--- config.mk ---
export PLATFORM = asap7
export DESIGN_NAME = fwd_hazard_unit
export DESIGN_NICKNAME = d
export VERILOG_FILES = /design/src/rtl/cpu_types_pkg.sv /design/src/rtl/fwd_result_mux.sv /design/src/rtl/fwd_hazard_unit.sv
export SDC_FILE = /design/constraint.sdc
export NUM_CORES = 1
export LEC_CHECK = 0
export BUFFER_PORTS_ARGS = -buffer_cell BUFx4_ASAP7_75t_R
export CORE_ASPECT_RATIO = 0.75
export CORE_UTILIZATION = 58
export CORNER = TC
export CTS_CLUSTER_DIAMETER = 5
export DETAILED_ROUTE_END_ITERATION = 8
export PLACE_DENSITY_LB_ADDON = 0.25
export SETUP_SLACK_MARGIN = 50.0
export SYNTH_ARGS = -nofsm -noshare
export SYNTH_HDL_FRONTEND = slang
export SYNTH_SLANG_ARGS = --single-unit
--- constraint.sdc ---
# times in ps, capacitances in fF
create_clock -name CLK -period 1061 [get_ports CLK]
set_input_delay 53.05 -clock CLK [delete_from_list [all_inputs] [get_ports CLK]]
set_output_delay 53.05 -clock CLK [all_outputs]
set_load 5 [all_outputs]
--- src/rtl/cpu_types_pkg.sv ---
// Shared pipeline types for the forwarding and hazard logic.
// Holds the result kinds, the forwarding origins and the load-use FSM states.
package cpu_types_pkg;

  localparam int REG_W = 5;

  typedef enum logic [1:0] {RK_ALU, RK_LUI, RK_LINK, RK_LOAD} res_kind_t;
  typedef enum logic [1:0] {FO_NONE, FO_EX, FO_WB, FO_HIST} fwd_origin_t;
  typedef enum logic {LU_RUN, LU_LDWAIT} lu_state_t;

  // A producer only matters when it writes a register other than r0.
  function automatic logic is_live(input logic wen, input logic [REG_W-1:0] dest);
    return wen && (dest != '0);
  endfunction

endpackage

--- src/rtl/fwd_result_mux.sv ---
// Turns a producer's result kind and raw sources into the value it writes back.
module fwd_result_mux
  import cpu_types_pkg::*;
#(
  parameter int DATA_W = 32
) (
  input  logic [1:0]        kind,
  input  logic [DATA_W-1:0] alu,
  input  logic [15:0]       imm,
  input  logic [DATA_W-1:0] pc,
  input  logic [DATA_W-1:0] load_data,
  output logic [DATA_W-1:0] result
);

  always_comb begin
    result = alu;
    case (res_kind_t'(kind))
      RK_ALU:  result = alu;
      RK_LUI:  result = DATA_W'({imm, 16'h0000});
      RK_LINK: result = pc + DATA_W'(4);
      RK_LOAD: result = load_data;
      default: result = alu;
    endcase
  end

endmodule

--- src/rtl/fwd_hazard_unit.sv ---
// Operand forwarding from EX/MEM, MEM/WB and a retired-writeback history,
// plus the load-use stall FSM and a saturating stall counter.
module fwd_hazard_unit
  import cpu_types_pkg::*;
#(
  parameter int NUM_SRC     = 2,
  parameter int HIST        = 2,
  parameter int DATA_W      = 32,
  parameter int STALL_CNT_W = 16
) (
  input  logic                        CLK,
  input  logic                        RST,
  input  logic [NUM_SRC*REG_W-1:0]    src_sel,
  input  logic [NUM_SRC-1:0]          src_used,
  input  logic                        ex_wen,
  input  logic [REG_W-1:0]            ex_dest,
  input  logic [1:0]                  ex_kind,
  input  logic [DATA_W-1:0]           ex_alu,
  input  logic [15:0]                 ex_imm,
  input  logic [DATA_W-1:0]           ex_pc,
  input  logic [DATA_W-1:0]           ex_load_data,
  input  logic                        mem_ready,
  input  logic                        wb_wen,
  input  logic [REG_W-1:0]            wb_dest,
  input  logic [1:0]                  wb_kind,
  input  logic [DATA_W-1:0]           wb_alu,
  input  logic [15:0]                 wb_imm,
  input  logic [DATA_W-1:0]           wb_pc,
  input  logic [DATA_W-1:0]           wb_load_data,
  input  logic                        adv,
  input  logic                        flush,
  output logic [NUM_SRC-1:0]          fwd_valid,
  output logic [NUM_SRC*DATA_W-1:0]   fwd_data,
  output logic [NUM_SRC*2-1:0]        fwd_origin,
  output logic                        stall,
  output logic [STALL_CNT_W-1:0]      stall_cycles
);

  logic [DATA_W-1:0] ex_res;
  logic [DATA_W-1:0] wb_res;
  logic              ex_live;
  logic              wb_live;
  logic              hazard;
  logic [REG_W-1:0]  sel_w [NUM_SRC];

  logic [HIST-1:0]   hist_valid_q, hist_valid_d;
  logic [REG_W-1:0]  hist_dest_q [HIST];
  logic [REG_W-1:0]  hist_dest_d [HIST];
  logic [DATA_W-1:0] hist_val_q [HIST];
  logic [DATA_W-1:0] hist_val_d [HIST];

  lu_state_t              state_q, state_d;
  logic [STALL_CNT_W-1:0] cnt_q, cnt_d;

  fwd_result_mux #(.DATA_W(DATA_W)) u_ex_mux (
    .kind(ex_kind), .alu(ex_alu), .imm(ex_imm), .pc(ex_pc),
    .load_data(ex_load_data), .result(ex_res)
  );

  fwd_result_mux #(.DATA_W(DATA_W)) u_wb_mux (
    .kind(wb_kind), .alu(wb_alu), .imm(wb_imm), .pc(wb_pc),
    .load_data(wb_load_data), .result(wb_res)
  );

  assign ex_live = is_live(ex_wen, ex_dest);
  assign wb_live = is_live(wb_wen, wb_dest);

  always_comb begin
    for (int i = 0; i < NUM_SRC; i++) sel_w[i] = src_sel[i*REG_W +: REG_W];
  end

  // A matching EX producer blocks older sources even while its load is pending.
  always_comb begin
    fwd_valid  = '0;
    fwd_data   = '0;
    fwd_origin = '0;
    for (int i = 0; i < NUM_SRC; i++) begin
      if (!RST && sel_w[i] != '0) begin
        if (ex_live && ex_dest == sel_w[i]) begin
          if (ex_kind != RK_LOAD || mem_ready) begin
            fwd_valid[i]            = 1'b1;
            fwd_data[i*DATA_W +: DATA_W] = ex_res;
            fwd_origin[i*2 +: 2]    = FO_EX;
          end
        end else if (wb_live && wb_dest == sel_w[i]) begin
          fwd_valid[i]            = 1'b1;
          fwd_data[i*DATA_W +: DATA_W] = wb_res;
          fwd_origin[i*2 +: 2]    = FO_WB;
        end else begin
          for (int h = HIST-1; h >= 0; h--) begin
            if (hist_valid_q[h] && hist_dest_q[h] == sel_w[i]) begin
              fwd_valid[i]            = 1'b1;
              fwd_data[i*DATA_W +: DATA_W] = hist_val_q[h];
              fwd_origin[i*2 +: 2]    = FO_HIST;
            end
          end
        end
      end
    end
  end

  always_comb begin
    hazard = 1'b0;
    for (int i = 0; i < NUM_SRC; i++) begin
      if (src_used[i] && sel_w[i] == ex_dest) hazard = 1'b1;
    end
    hazard = hazard && ex_live && (ex_kind == RK_LOAD);
  end

  always_ff @(posedge CLK) begin
    if (RST) state_q <= LU_RUN;
    else     state_q <= state_d;
  end

  always_comb begin
    state_d = state_q;
    if (flush) begin
      state_d = LU_RUN;
    end else begin
      case (state_q)
        LU_RUN:    if (hazard && !mem_ready) state_d = LU_LDWAIT;
        LU_LDWAIT: if (!hazard || mem_ready) state_d = LU_RUN;
        default:   state_d = LU_RUN;
      endcase
    end
  end

  always_comb begin
    stall = 1'b0;
    if (!RST && !flush) begin
      case (state_q)
        LU_RUN:    stall = hazard && !mem_ready;
        LU_LDWAIT: stall = hazard && !mem_ready;
        default:   stall = 1'b0;
      endcase
    end
  end

  always_comb begin
    cnt_d = cnt_q;
    if (stall && cnt_q != '1) cnt_d = cnt_q + 1'b1;
  end

  // Entry 0 is the newest retirement; a flush wins over a simultaneous push.
  always_comb begin
    hist_valid_d = hist_valid_q;
    hist_dest_d  = hist_dest_q;
    hist_val_d   = hist_val_q;
    if (flush) begin
      hist_valid_d = '0;
    end else if (adv) begin
      for (int h = HIST-1; h > 0; h--) begin
        hist_valid_d[h] = hist_valid_q[h-1];
        hist_dest_d[h]  = hist_dest_q[h-1];
        hist_val_d[h]   = hist_val_q[h-1];
      end
      hist_valid_d[0] = wb_live;
      hist_dest_d[0]  = wb_dest;
      hist_val_d[0]   = wb_res;
    end
  end

  always_ff @(posedge CLK) begin
    if (RST) begin
      cnt_q        <= '0;
      hist_valid_q <= '0;
    end else begin
      cnt_q        <= cnt_d;
      hist_valid_q <= hist_valid_d;
    end
  end

  always_ff @(posedge CLK) begin
    hist_dest_q <= hist_dest_d;
    hist_val_q  <= hist_val_d;
  end

  assign stall_cycles = cnt_q;

endmodule

### Word-level counts from Yosys, hierarchy flattened

Index checks and enable logic that the tools add are counted.
Widths: inputs -> output; s select.

| word-level totals | value |
|---|---|
| output and inout port bits | 87 |
| register bits after elaboration | 92 |

| cells by class | value |
|---|---|
| add/subtract/negate cells | 3 |
| eq/ne operators | 18 |
| bitwise operators | 1 |
| muxes and demuxes | 38 |
| reductions and logical operators | 31 |

Operators with widths:

| cell | number |
|---|---|
| $mux 32 | 11 |
| $pmux 32 s4 | 2 |
| $add 32x3->32 const B | 2 |
| $eq 5x5->1 | 10 |
| $mux 2 | 10 |
| $reduce_bool 5->1 | 4 |
| $logic_and 1x1->1 | 19 |
| $add 16x1->16 const B | 1 |
| $ne 16x16->1 const B | 1 |
| $mux 1 | 15 |
| $eq 2x2->1 const B | 4 |
| $eq 2x1->1 const B | 2 |
| $logic_not 2->1 | 2 |
| $logic_not 1->1 | 3 |
| $ne 2x2->1 const B | 1 |
| $reduce_and 2->1 | 1 |
| $reduce_or 2->1 | 1 |
| $logic_or 1x1->1 | 1 |
| $not 1->1 | 1 |

### Longest topological paths before layout

Gate-level depths: netlist of the first run.

| depth | value |
|---|---|
| depth in word-level cells | 9 |
| mapped depth | 10 |
| depth with buffers taken out | 7 |

### Cells and area by module

Synthesis of the first run repeated with hierarchy kept, for this count alone.

| second synthesis, totals | value |
|---|---|
| cells, all modules | 1116 |
| area total of the unflattened synthesis | 135.477 um^2 |

Modules (own cells, without submodules):

| module | sequential area each (um^2) | times used | area each (um^2) | cells each |
|---|---|---|---|---|
| fwd_hazard_unit | 26.827 | 1 | 91.767 | 722 |
| fwd_result_mux | 0.000 | 2 | 21.855 | 197 |

### Worst setup path after synthesis of the first run

Ideal clock, no wire load.

| timing path | value |
|---|---|
| path type | flip-flop to output port |
| start point | register hist_dest_q[8] (netlist name) |
| end point | output fwd_data[15] |
| data arrival time | 352.4 ps |
| slack | 655.5 ps |
| cell stages (with the launch flop) | 9 |
| path buffers | 3 |
| cells stage by stage | DFFHQNx1 > XNOR2x2 > OR4x1 > OR2x2 > BUFx4f > BUFx6f > BUFx3 > OA211x2 > AO221x1 |

| between the ends | value |
|---|---|
| longest elaborated chain between the ends | 6 |

RTL lines:

| item | line | text |
|---|---|---|
| start: declaration | fwd_hazard_unit.sv:47 | `logic [REG_W-1:0] hist_dest_q [HIST];` |
| start signal: assignment | fwd_hazard_unit.sv:174 | `hist_dest_q <= hist_dest_d;` |
| $eq 5x5->1 | fwd_hazard_unit.sv:91 | `if (hist_valid_q[h] && hist_dest_q[h] == sel_w[i]) begin` |
| $logic_and 1x1->1 | fwd_hazard_unit.sv:91 |  |
| $mux 32 | fwd_hazard_unit.sv:91 |  |
| $mux 32 | fwd_hazard_unit.sv:85 | `end else if (wb_live && wb_dest == sel_w[i]) begin` |
| $mux 32 | fwd_hazard_unit.sv:79 | `if (ex_live && ex_dest == sel_w[i]) begin` |
| $mux 32 | fwd_hazard_unit.sv:78 | `if (!RST && sel_w[i] != '0) begin` |
| end: declaration | fwd_hazard_unit.sv:33 | `output logic [NUM_SRC*DATA_W-1:0] fwd_data,` |

No other way between the ends.

### Worst setup path in the final report of the first run

| timing path | value |
|---|---|
| start point | register hist_dest_q[8] (netlist name) |
| end point | output fwd_data[2] |

Same word-level chain as after synthesis.

==> results of run 1 <==
stage by stage:
step | hold slack, ps | utilization | area (µm²) | power [mW]
after CTS | 11.2 | 0.733 | 174 | 0.346
after floorplan | 48.7 | - | 140 | 0.235
after global routing | 8.37 | 0.733 | 174 | 0.356
final | 11.5 | 0.733 | 174 | 0.349
after global placement | 60.0 | 0.722 | 171 | 0.277
after detailed placement | 60.8 | 0.722 | 171 | 0.278
worst paths after layout:
| check | start | endpoint | slack [ps] |
|---|---|---|---|
| worst max-delay path | hist_dest_q[8] | fwd_data[2] | 433 |
| worst min-delay path | wb_dest[4] | hist_dest_q[9] | 12 |
| worst max register to register | stall_cycles[0] | stall_cycles[3] | 655 |
| worst min register to register | hist_dest_q[3] | hist_dest_q[3] | 61 |
power groups by stage:
stage	Clock (mW)	Sequential [mW]	Combinational, mW
4_1_cts	0.0719	0.135	0.140
3_3_place_gp	0	0.139	0.138
3_5_place_dp	0	0.139	0.139
6_report	0.0723	0.135	0.142
2_1_floorplan	0	0.137	0.0972
5_1_grt	0.0746	0.136	0.146
cell usage in the layout, fill, tap and decap left out, drive strengths merged, types with 8 or more instances in the layout:
cell type,netlist,routed
OR2,17,17
BUF,93,358
AO222,24,24
OR3,24,24
OA22,13,13
AND4,30,30
XNOR2,50,50
DFFHQN,92,92
NOR2,24,24
AND3,85,85
NAND2,130,130
XOR2,34,34
AOI21,19,19
AND5,18,18
AO21,122,122
OA211,48,48
OR4,11,11
AND2,92,92
INV,84,88
AO22,18,18
OAI22,8,8
AO32,30,30
AO221,20,20
OA21,118,118
layout make-up:
cell class,count,share of cell area
clock inverter,6,0.00646
sequential,92,0.154
tap,98,0.0164
timing repair buffer,348,0.204
multi-input combinational,957,0.590
inverter,84,0.0211
clock buffer,10,0.00780
metal layers:
layer	share of wire	vias up
M7	0	-
M6	0	0
M5	0.047	4
M4	0.20	218
M3	0.43	1605
M2	0.32	7245
M1	-	5010
sequential cells by signal, summed over array words and instances, names as in the netlist:
| signal | count |
|---|---|
| stall_cycles | 16 |
| hist_dest_q | 10 |
| hist_val_q | 64 |
| hist_valid_q | 2 |
cells in the mapped netlist, drive strengths merged (3+ instances only):
cell type and n:
OAI22 8, INV 84, AND2 92, AOI21 19
AND3 85, OA211 48, DFFHQN 92, AO221 20
AND5 18, AO22 18, OA21 118, NOR2 24
AND4 30, AO222 24, OAI21 6, AO21 122
OA222 4, AO32 30, OR5 4, NAND2 130
XOR2 34, OA22 13, AOI211 3, BUF 93
OR2 17, XNOR2 50, OR3 24, OR4 11
worst max-delay path, cell delays in order, from the launching register on:
cell and delay, ps:
DFFHQNx1 78, XNOR2x2 37, OR4x1 42, OR2x2 34, BUFx3 79, AOI21x1 43
AND2x2 63, OA211x2 59, OA21x2 28, BUFx4 32
logic make-up after synthesis:
kind of cell / count (synthesis)
compound gates: 436
xor+xnor: 84
simple gates: 437
buf+inv: 177
flops: 92
==> results.py, run 1 <==
metrics = {
    "outcome": {
        "status": "complete, no violations",
    },
    "power_and_ir_drop": {
        "p_int_uw": 230,
        "pwr-share-clk": 0.207,
        "p_leak_nw": 170,
        "power_switching_uw": 118,
        "seq_power_share": 0.387,
        "power_frac_comb": 0.406,
        "peakVddDrop_uv": 1160,
        "switching_share": 0.339,
        "power_density_nw_per_um2": 2010,
    },
    "min_path": {
        "hold_depth": 2,
        "hp-class": "in -> reg",
    },
    "place": {
        "dp_hpwl_um": 3730,
        "gp_congestion": 0.624,
        "place_ws_ps": 474,
        "io_buffers": 343,
        "dp.cells": 1578,
    },
    "route": {
        "ant_nets": 0,
        "finalWirelength_um": 4740,
        "routed_via_density": 8.83,
        "wl_m3_um": 2040,
        "route.vias.total": 14100,
        "drt_iter0_drc": 404,
        "m4_length_um": 963,
        "post-route-drc-count": 0,
        "wl_per_cell_um": 2.97,
        "dr.pass1.iters": 6,
        "wl_m2_um": 1520,
    },
    "synth": {
        "yosys.area_share.xor_xnor": 0.0961,
        "syn-instance-count": 1226,
        "synth_top_area_share": 0.191,
        "yosys.area.top_type": "DFFHQNx1",
        "ys_ff_latch": 92,
        "yosys_most_used_dff": "DFFHQNx1",
        "ys_seq_area_frac": 0.191,
        "async_flop_share": 0,
        "synthSimpleGateAreaFrac": 0.285,
        "ys.warnings.count": 1,
        "synth_area_um2": 140,
        "synth_fp_nets": 1483,
        "synth_comb_area_leader": "compound AO/OA/AOI/OAI gates",
        "postSynthAreaPerCell_um2": 0.114,
        "synth_compound_area_frac": 0.350,
        "synth_cell_types": 37,
        "synthTopCellsByArea": "DFFHQNx1, OA21x2, NAND2x1",
        "synth_fa_ha_area_frac": 0,
    },
    "clocking": {
        "clk_pin_slew_worst_paths_ps": 33,
        "cts_buffers": 9,
        "cts_setup_buffers": 0,
        "cts_hold_buf": 1,
        "clock_sinks": 92,
        "cts_tree": "done",
        "htree_levels": 3,
        "cts_max_path_buffers": 2,
        "clockRootBuffer": "BUFx4",
        "post_cts_resized": 0,
        "worstSkewPairLatency_ps": 69,
    },
    "finish": {
        "drive_gt1_frac": 0.512,
        "syn2layout_area_growth_pct": 23.9,
        "n_fill_cell": 1282,
        "stdcell_count": 1595,
        "layout.nets": 1749,
        "layout.area.seq_um2": 26.8,
        "diodes": 0,
        "multi_input_area_um2": 103,
    },
    "global_routing": {
        "track_usage": 0.178,
        "grtUsagem2": 0.401,
        "grt-busiest-layer": "M2",
        "grt_max_degree": 64,
        "grtUsagem4": 0.105,
        "overflow": 0,
        "grt_first_pass_wirelength_um": 6970,
        "grt_use_m3": 0.319,
        "grt_pass1_vias": 12300,
    },
    "critical_path": {
        "crit_type": "reg -> out",
        "endpoint_kind": "primary output",
        "cp_data_arrival_time_ps": 575,
        "crit_fanout": 56,
        "worstPathRequired_ps": 1008,
        "ff2ff_path_depth": 6,
        "startpoint_type": "register",
    },
    "sta": {
        "hold_viol_final": 0,
        "finalSetupTns_ps": 0,
        "finalCritPeriodShare": 0.592,
        "fin_skew_ps": 5.12,
        "final-setup-viol-count": 0,
        "post-route-min-period_ps": 628,
        "fin_ws_ps": 433,
        "rsz0062_at_grt": "no",
        "slew_violations": 0,
        "worstMarginPinSlew_ps": 261,
        "fmax_mhz": 1590,
        "slew_headroom": 0.186,
    },
    "floorplan": {
        "rows": 49,
        "start_util": 0.591,
        "dieWidth_um": 20.0,
        "die-area_um2": 309,
        "core_um2": 237,
        "die_h_um": 15.5,
        "io_pins": 344,
    },
    "run": {
        "drv_cap": 0,
    },
}
(Power assumes the default switching activity.)
==> inputs of run 2 (changes only) <==
Settings changed: CORE_UTILIZATION 58 to 54.
Clock period 1061 ps to 600 ps, I/O delays scaled along.
==> results.py, run 2 (synthesized netlist as in run 1, its figures left out) <==
metrics = {
    "finish": {
        "diodes": 0,
        "final_cell_area_um2": 175,
        "n_fill_cell": 1381,
        "largest_reg_flops": 64,
        "syn2layout_area_growth_pct": 24.9,
        "final_common_cell": "BUFx4",
        "regMostFlops": "hist_val_q",
        "multi_input_area_um2": 103,
        "drive_gt1_frac": 0.516,
        "layout_common_cells": "BUFx4, NAND2x1, AO21x1",
        "stdcell_count": 1615,
        "layout.area.seq_um2": 26.8,
        "layout.nets": 1765,
    },
    "sta": {
        "worstMarginPinSlew_ps": 217,
        "slew_headroom": 0.322,
        "final-setup-viol-count": 0,
        "finalSetupTns_ps": 0,
        "fmax_mhz": 1850,
        "post-route-min-period_ps": 542,
        "fin_skew_ps": 5.28,
        "finalCritPeriodShare": 0.903,
        "hold_viol_final": 0,
        "rsz0062_at_grt": "no",
        "slew_violations": 0,
    },
    "global_routing": {
        "track_usage": 0.170,
        "grt_first_pass_wirelength_um": 6940,
        "overflow": 0,
        "grt_max_degree": 69,
        "grt_pass1_vias": 12400,
    },
    "clocking": {
        "cts_max_path_buffers": 2,
        "cts_buffers": 9,
        "htree_levels": 3,
        "worstSkewPairLatency_ps": 69,
        "cts_tree": "done",
        "clk_pin_slew_worst_paths_ps": 32,
        "clock_sinks": 92,
        "clockRootBuffer": "BUFx4",
    },
    "run": {
        "drv_cap": 0,
    },
    "floorplan": {
        "die-area_um2": 329,
        "dieWidth_um": 20.6,
        "start_util": 0.548,
        "die_h_um": 16.0,
        "rows": 51,
        "io_pins": 344,
        "core_um2": 256,
    },
    "route": {
        "wl_per_cell_um": 2.95,
        "finalWirelength_um": 4770,
        "post-route-drc-count": 0,
        "route.vias.total": 13900,
        "drt_iter0_drc": 405,
        "routed_via_density": 8.62,
        "dr.pass1.iters": 4,
        "ant_nets": 0,
    },
    "critical_path": {
        "crit_type": "reg -> out",
        "cp_data_arrival_time_ps": 512,
        "crit_fanout": 59,
        "endpoint_kind": "primary output",
        "worstPathRequired_ps": 570,
        "startpoint_type": "register",
    },
    "place": {
        "dp.cells": 1586,
        "io_buffers": 343,
        "dpl_cell_area_um2": 172,
        "dp_hpwl_um": 3730,
        "gp_congestion": 0.608,
    },
    "outcome": {
        "status": "complete, no violations",
    },
    "power_and_ir_drop": {
        "peakVddDrop_uv": 1430,
        "power_density_nw_per_um2": 3450,
        "p_leak_nw": 172,
        "p_total_uw": 605,
    },
    "min_path": {
        "hp-class": "in -> reg",
    },
}
==> run 2: where the power goes <==
| group | switching (mW) | internal, mW |
|---|---|---|
| sequential | 0.0223 | 0.216 |
| combinational | 0.110 | 0.142 |
| clock | 0.0773 | 0.0361 |
| total | 0.210 | 0.394 |
==> run 2: critical path, cell delays in order (launching register included) <==
cell and delay, ps:
DFFHQNx1 74, XNOR2x2 43, OR5x2 67, OR2x2 37, BUFx4f 59, OA211x2 60, AO221x1 33, AND2x2 20
BUFx4 31
==> run 2: what timing repair did <==
item	in CTS	in global routing
pin swaps	0	0
gates resized for setup	1	3
hold buffers	8	0
setup buffers	0	4
endpoints found under the hold margin	8	0
setup endpoints to repair	4	21
gates cloned	1	0
==> run 2: final cells by class <==
cell class | instances | share of cell area
clock buffer | 9 | 0.00524
clock inverter | 7 | 0.00708
inverter | 84 | 0.0210
multi-input combinational | 958 | 0.586
sequential | 92 | 0.153
tap | 102 | 0.0170
timing repair buffer | 363 | 0.210
==> run 2: per-layer routing <==
| layer | wire length (µm) | vias up | global-route usage |
|---|---|---|---|
| M7 | 0 | - | 0 |
| M6 | 2 | 0 | 0 |
| M5 | 211 | 2 | 0.0451 |
| M4 | 939 | 210 | 0.0999 |
| M3 | 2040 | 1417 | 0.313 |
| M2 | 1580 | 7248 | 0.375 |
| M1 | - | 5045 | - |
==> run 2: worst paths after layout <==
kind,from,endpoint,slack [ps],cells past startpoint
max,hist_dest_q[7],fwd_data[41],58,8
min,wb_dest[1],hist_dest_q[6],6,3
max reg2reg,stall_cycles[2],stall_cycles[3],193,6
min reg2reg,hist_val_q[19],hist_val_q[19],60,1
==> run 2: stage by stage <==
step           utilization  worst slack (ps)  hold WS, ps
2_1_floorplan            -               218         25.7
3_3_place_gp         0.671               132         53.1
3_5_place_dp         0.671               126         53.3
4_1_cts              0.683              45.6         4.57
5_1_grt              0.685              51.1         4.02
6_report             0.685              58.2         6.20
==> inputs of run 3 (changes only) <==
Settings changed: CORE_MARGIN set to 1, CORE_UTILIZATION 54 to 48, SYNTH_HIERARCHICAL set to 1, SYNTH_MINIMUM_KEEP_SIZE set to 0.
Clock period 600 ps to 483 ps, I/O delays scaled along.
==> results.py, run 3 <==
metrics = {
    "outcome": {
        "status": "complete, no violations",
    },
    "global_routing": {
        "grt_first_pass_wirelength_um": 6790,
        "overflow": 0,
        "track_usage": 0.152,
        "grt_pass1_vias": 11800,
        "grt_max_degree": 44,
    },
    "finish": {
        "final_common_cell": "BUFx4",
        "regMostFlops": "hist_val_q",
        "diodes": 0,
        "n_fill_cell": 1509,
        "layout.nets": 1669,
        "largest_reg_flops": 64,
        "syn2layout_area_growth_pct": 27.3,
        "drive_gt1_frac": 0.455,
        "layout_common_cells": "BUFx4, AO32x1, DFFHQNx1",
    },
    "route": {
        "wl_per_cell_um": 3.09,
        "post-route-drc-count": 0,
        "route.vias.total": 13600,
        "dr.pass1.iters": 4,
        "routed_via_density": 8.91,
        "finalWirelength_um": 4700,
        "ant_nets": 0,
        "drt_iter0_drc": 357,
    },
    "sta": {
        "final-setup-viol-count": 0,
        "hold_slack_ps": 2.60,
        "hold_viol_final": 0,
        "worstMarginPinSlew_ps": 201,
        "finalCritPeriodShare": 0.870,
        "post-route-min-period_ps": 420,
        "fin_skew_ps": 4.48,
        "slew_headroom": 0.371,
        "rsz0062_at_grt": "no",
        "slew_violations": 0,
        "finalSetupTns_ps": 0,
        "fmax_mhz": 2380,
    },
    "place": {
        "io_buffers": 343,
        "dp_hpwl_um": 3520,
        "gp_congestion": 0.663,
    },
    "power_and_ir_drop": {
        "peakVddDrop_uv": 1530,
        "p_leak_nw": 163,
        "power_density_nw_per_um2": 4230,
    },
    "synth": {
        "yosys.area.top_type": "DFFHQNx1",
        "synth_area_um2": 135,
        "synth_most_common_cell": "AO32x1",
        "synth_cell_types": 37,
        "synth_common_cells": "AO32x1, BUFx2, DFFHQNx1, NAND2x1, AO21x1",
        "yosys_most_used_dff": "DFFHQNx1",
        "ys.warnings.count": 34,
        "synthTopCellsByArea": "DFFHQNx1, AO32x1, NAND2x1",
        "postSynthAreaPerCell_um2": 0.121,
        "ys_seq_area_frac": 0.198,
        "async_flop_share": 0,
        "synth_fp_nets": 1373,
        "ys_ff_latch": 92,
        "syn-instance-count": 1116,
        "synth_top_area_share": 0.198,
    },
    "floorplan": {
        "io_pins": 344,
        "core_um2": 277,
        "die_h_um": 16.5,
        "start_util": 0.490,
        "rows": 53,
        "die-area_um2": 354,
        "dieWidth_um": 21.4,
    },
    "clocking": {
        "clockRootBuffer": "BUFx4",
        "htree_levels": 3,
        "cts_tree": "done",
        "cts_buffers": 9,
        "clock_sinks": 92,
        "worstSkewPairLatency_ps": 68,
        "cts_max_path_buffers": 2,
        "clk_pin_slew_worst_paths_ps": 30,
    },
    "critical_path": {
        "crit_type": "reg -> out",
        "worstPathRequired_ps": 459,
        "endpoint_kind": "primary output",
        "cp_slowest_cell": "DFFHQNx2",
        "cp_data_arrival_time_ps": 396,
        "startpoint_type": "register",
        "reg2reg_slack_ps": 110,
        "crit_fanout": 11,
        "path_cells": "OR2x2, AND5x1, NAND2x2, BUFx6f, OAI21x1, OA211x2, AO32x1, BUFx4",
        "slowest_delay_ps": 80,
    },
    "run": {
        "drv_cap": 0,
    },
    "min_path": {
        "hp-class": "in -> reg",
    },
}
-- run 3: final timing paths --
check / endpoint / depth (start not counted) / from
worst max-delay path: fwd_data[30] / 8 / hist_dest_q[9]
worst min-delay path: hist_dest_q[8] / 3 / wb_dest[3]
worst max register to register: stall_cycles[0] / 6 / stall_cycles[3]
worst min register to register: hist_dest_q[1] / 1 / hist_dest_q[1]
-- run 3: through the flow --
| step | area [µm²] | setup WS, ps | power (mW) | util | cells |
|---|---|---|---|---|---|
| 3_3_place_gp | 168 | 95.7 | 0.575 | 0.608 | 1485 |
| 4_1_cts | 171 | 46.8 | 0.726 | 0.620 | 1512 |
| 3_5_place_dp | 168 | 95.1 | 0.577 | 0.608 | 1485 |
| 5_1_grt | 172 | 50.9 | 0.747 | 0.623 | 1523 |
| 2_1_floorplan | 135 | 148 | 0.486 | - | 1116 |
| 6_report | 172 | 63.0 | 0.729 | 0.623 | 1523 |
-- run 3: cell families (layout without fill, tap and decap cells) --
group	count (synthesis)	after routing	share of synthesized area
buffers and inverters	143	444	0.0683
AO/OA/AOI/OAI	427	427	0.370
flip-flops	92	92	0.198
AND/OR/NAND/NOR	363	363	0.255
XOR/XNOR	91	91	0.108
-- run 3: critical path: cells and delay by family, from the launching register on --
kind | cells | cell delay [ps]
and+or+nand+nor | 3 | 90
AOI/OAI and AO/OA | 3 | 87
DFF | 1 | 80
buffers and inverters | 2 | 66
-- run 3: final cells by class --
cell class              count  area [µm²]  area share
flip-flops and latches     92        26.9       0.156
clock inverters             5       0.671     0.00389
well taps                 106        3.09      0.0179
inverters                  42        1.84      0.0107
clock buffers              11        1.56     0.00905
multi-input cells         881        99.5       0.577
repair buffers            386        39.0       0.226
-- run 3: routing by layer --
metal,track usage,vias to the layer above,wire length [µm]
M7,0,-,0
M3,0.272,1415,2020
M2,0.358,7032,1620
M6,0,0,0
M4,0.0719,263,813
M5,0.0455,2,239
M1,-,4853,-
-- run 3: report_power, final --
group	leakage (nW)	total (mW)	internal, mW	switching (mW)
logic	139	0.261	0.146	0.115
clock network	2.65	0.155	0.0688	0.0863
registers	21.0	0.313	0.268	0.0447
-- run 3: repair_timing --
item	4_1_cts	5_1_grt
setup buffers	2	8
pin swaps	1	1
endpoints found under the setup margin	34	46
gates resized for setup	1	3
hold endpoints to repair	8	3
hold buffers	9	3
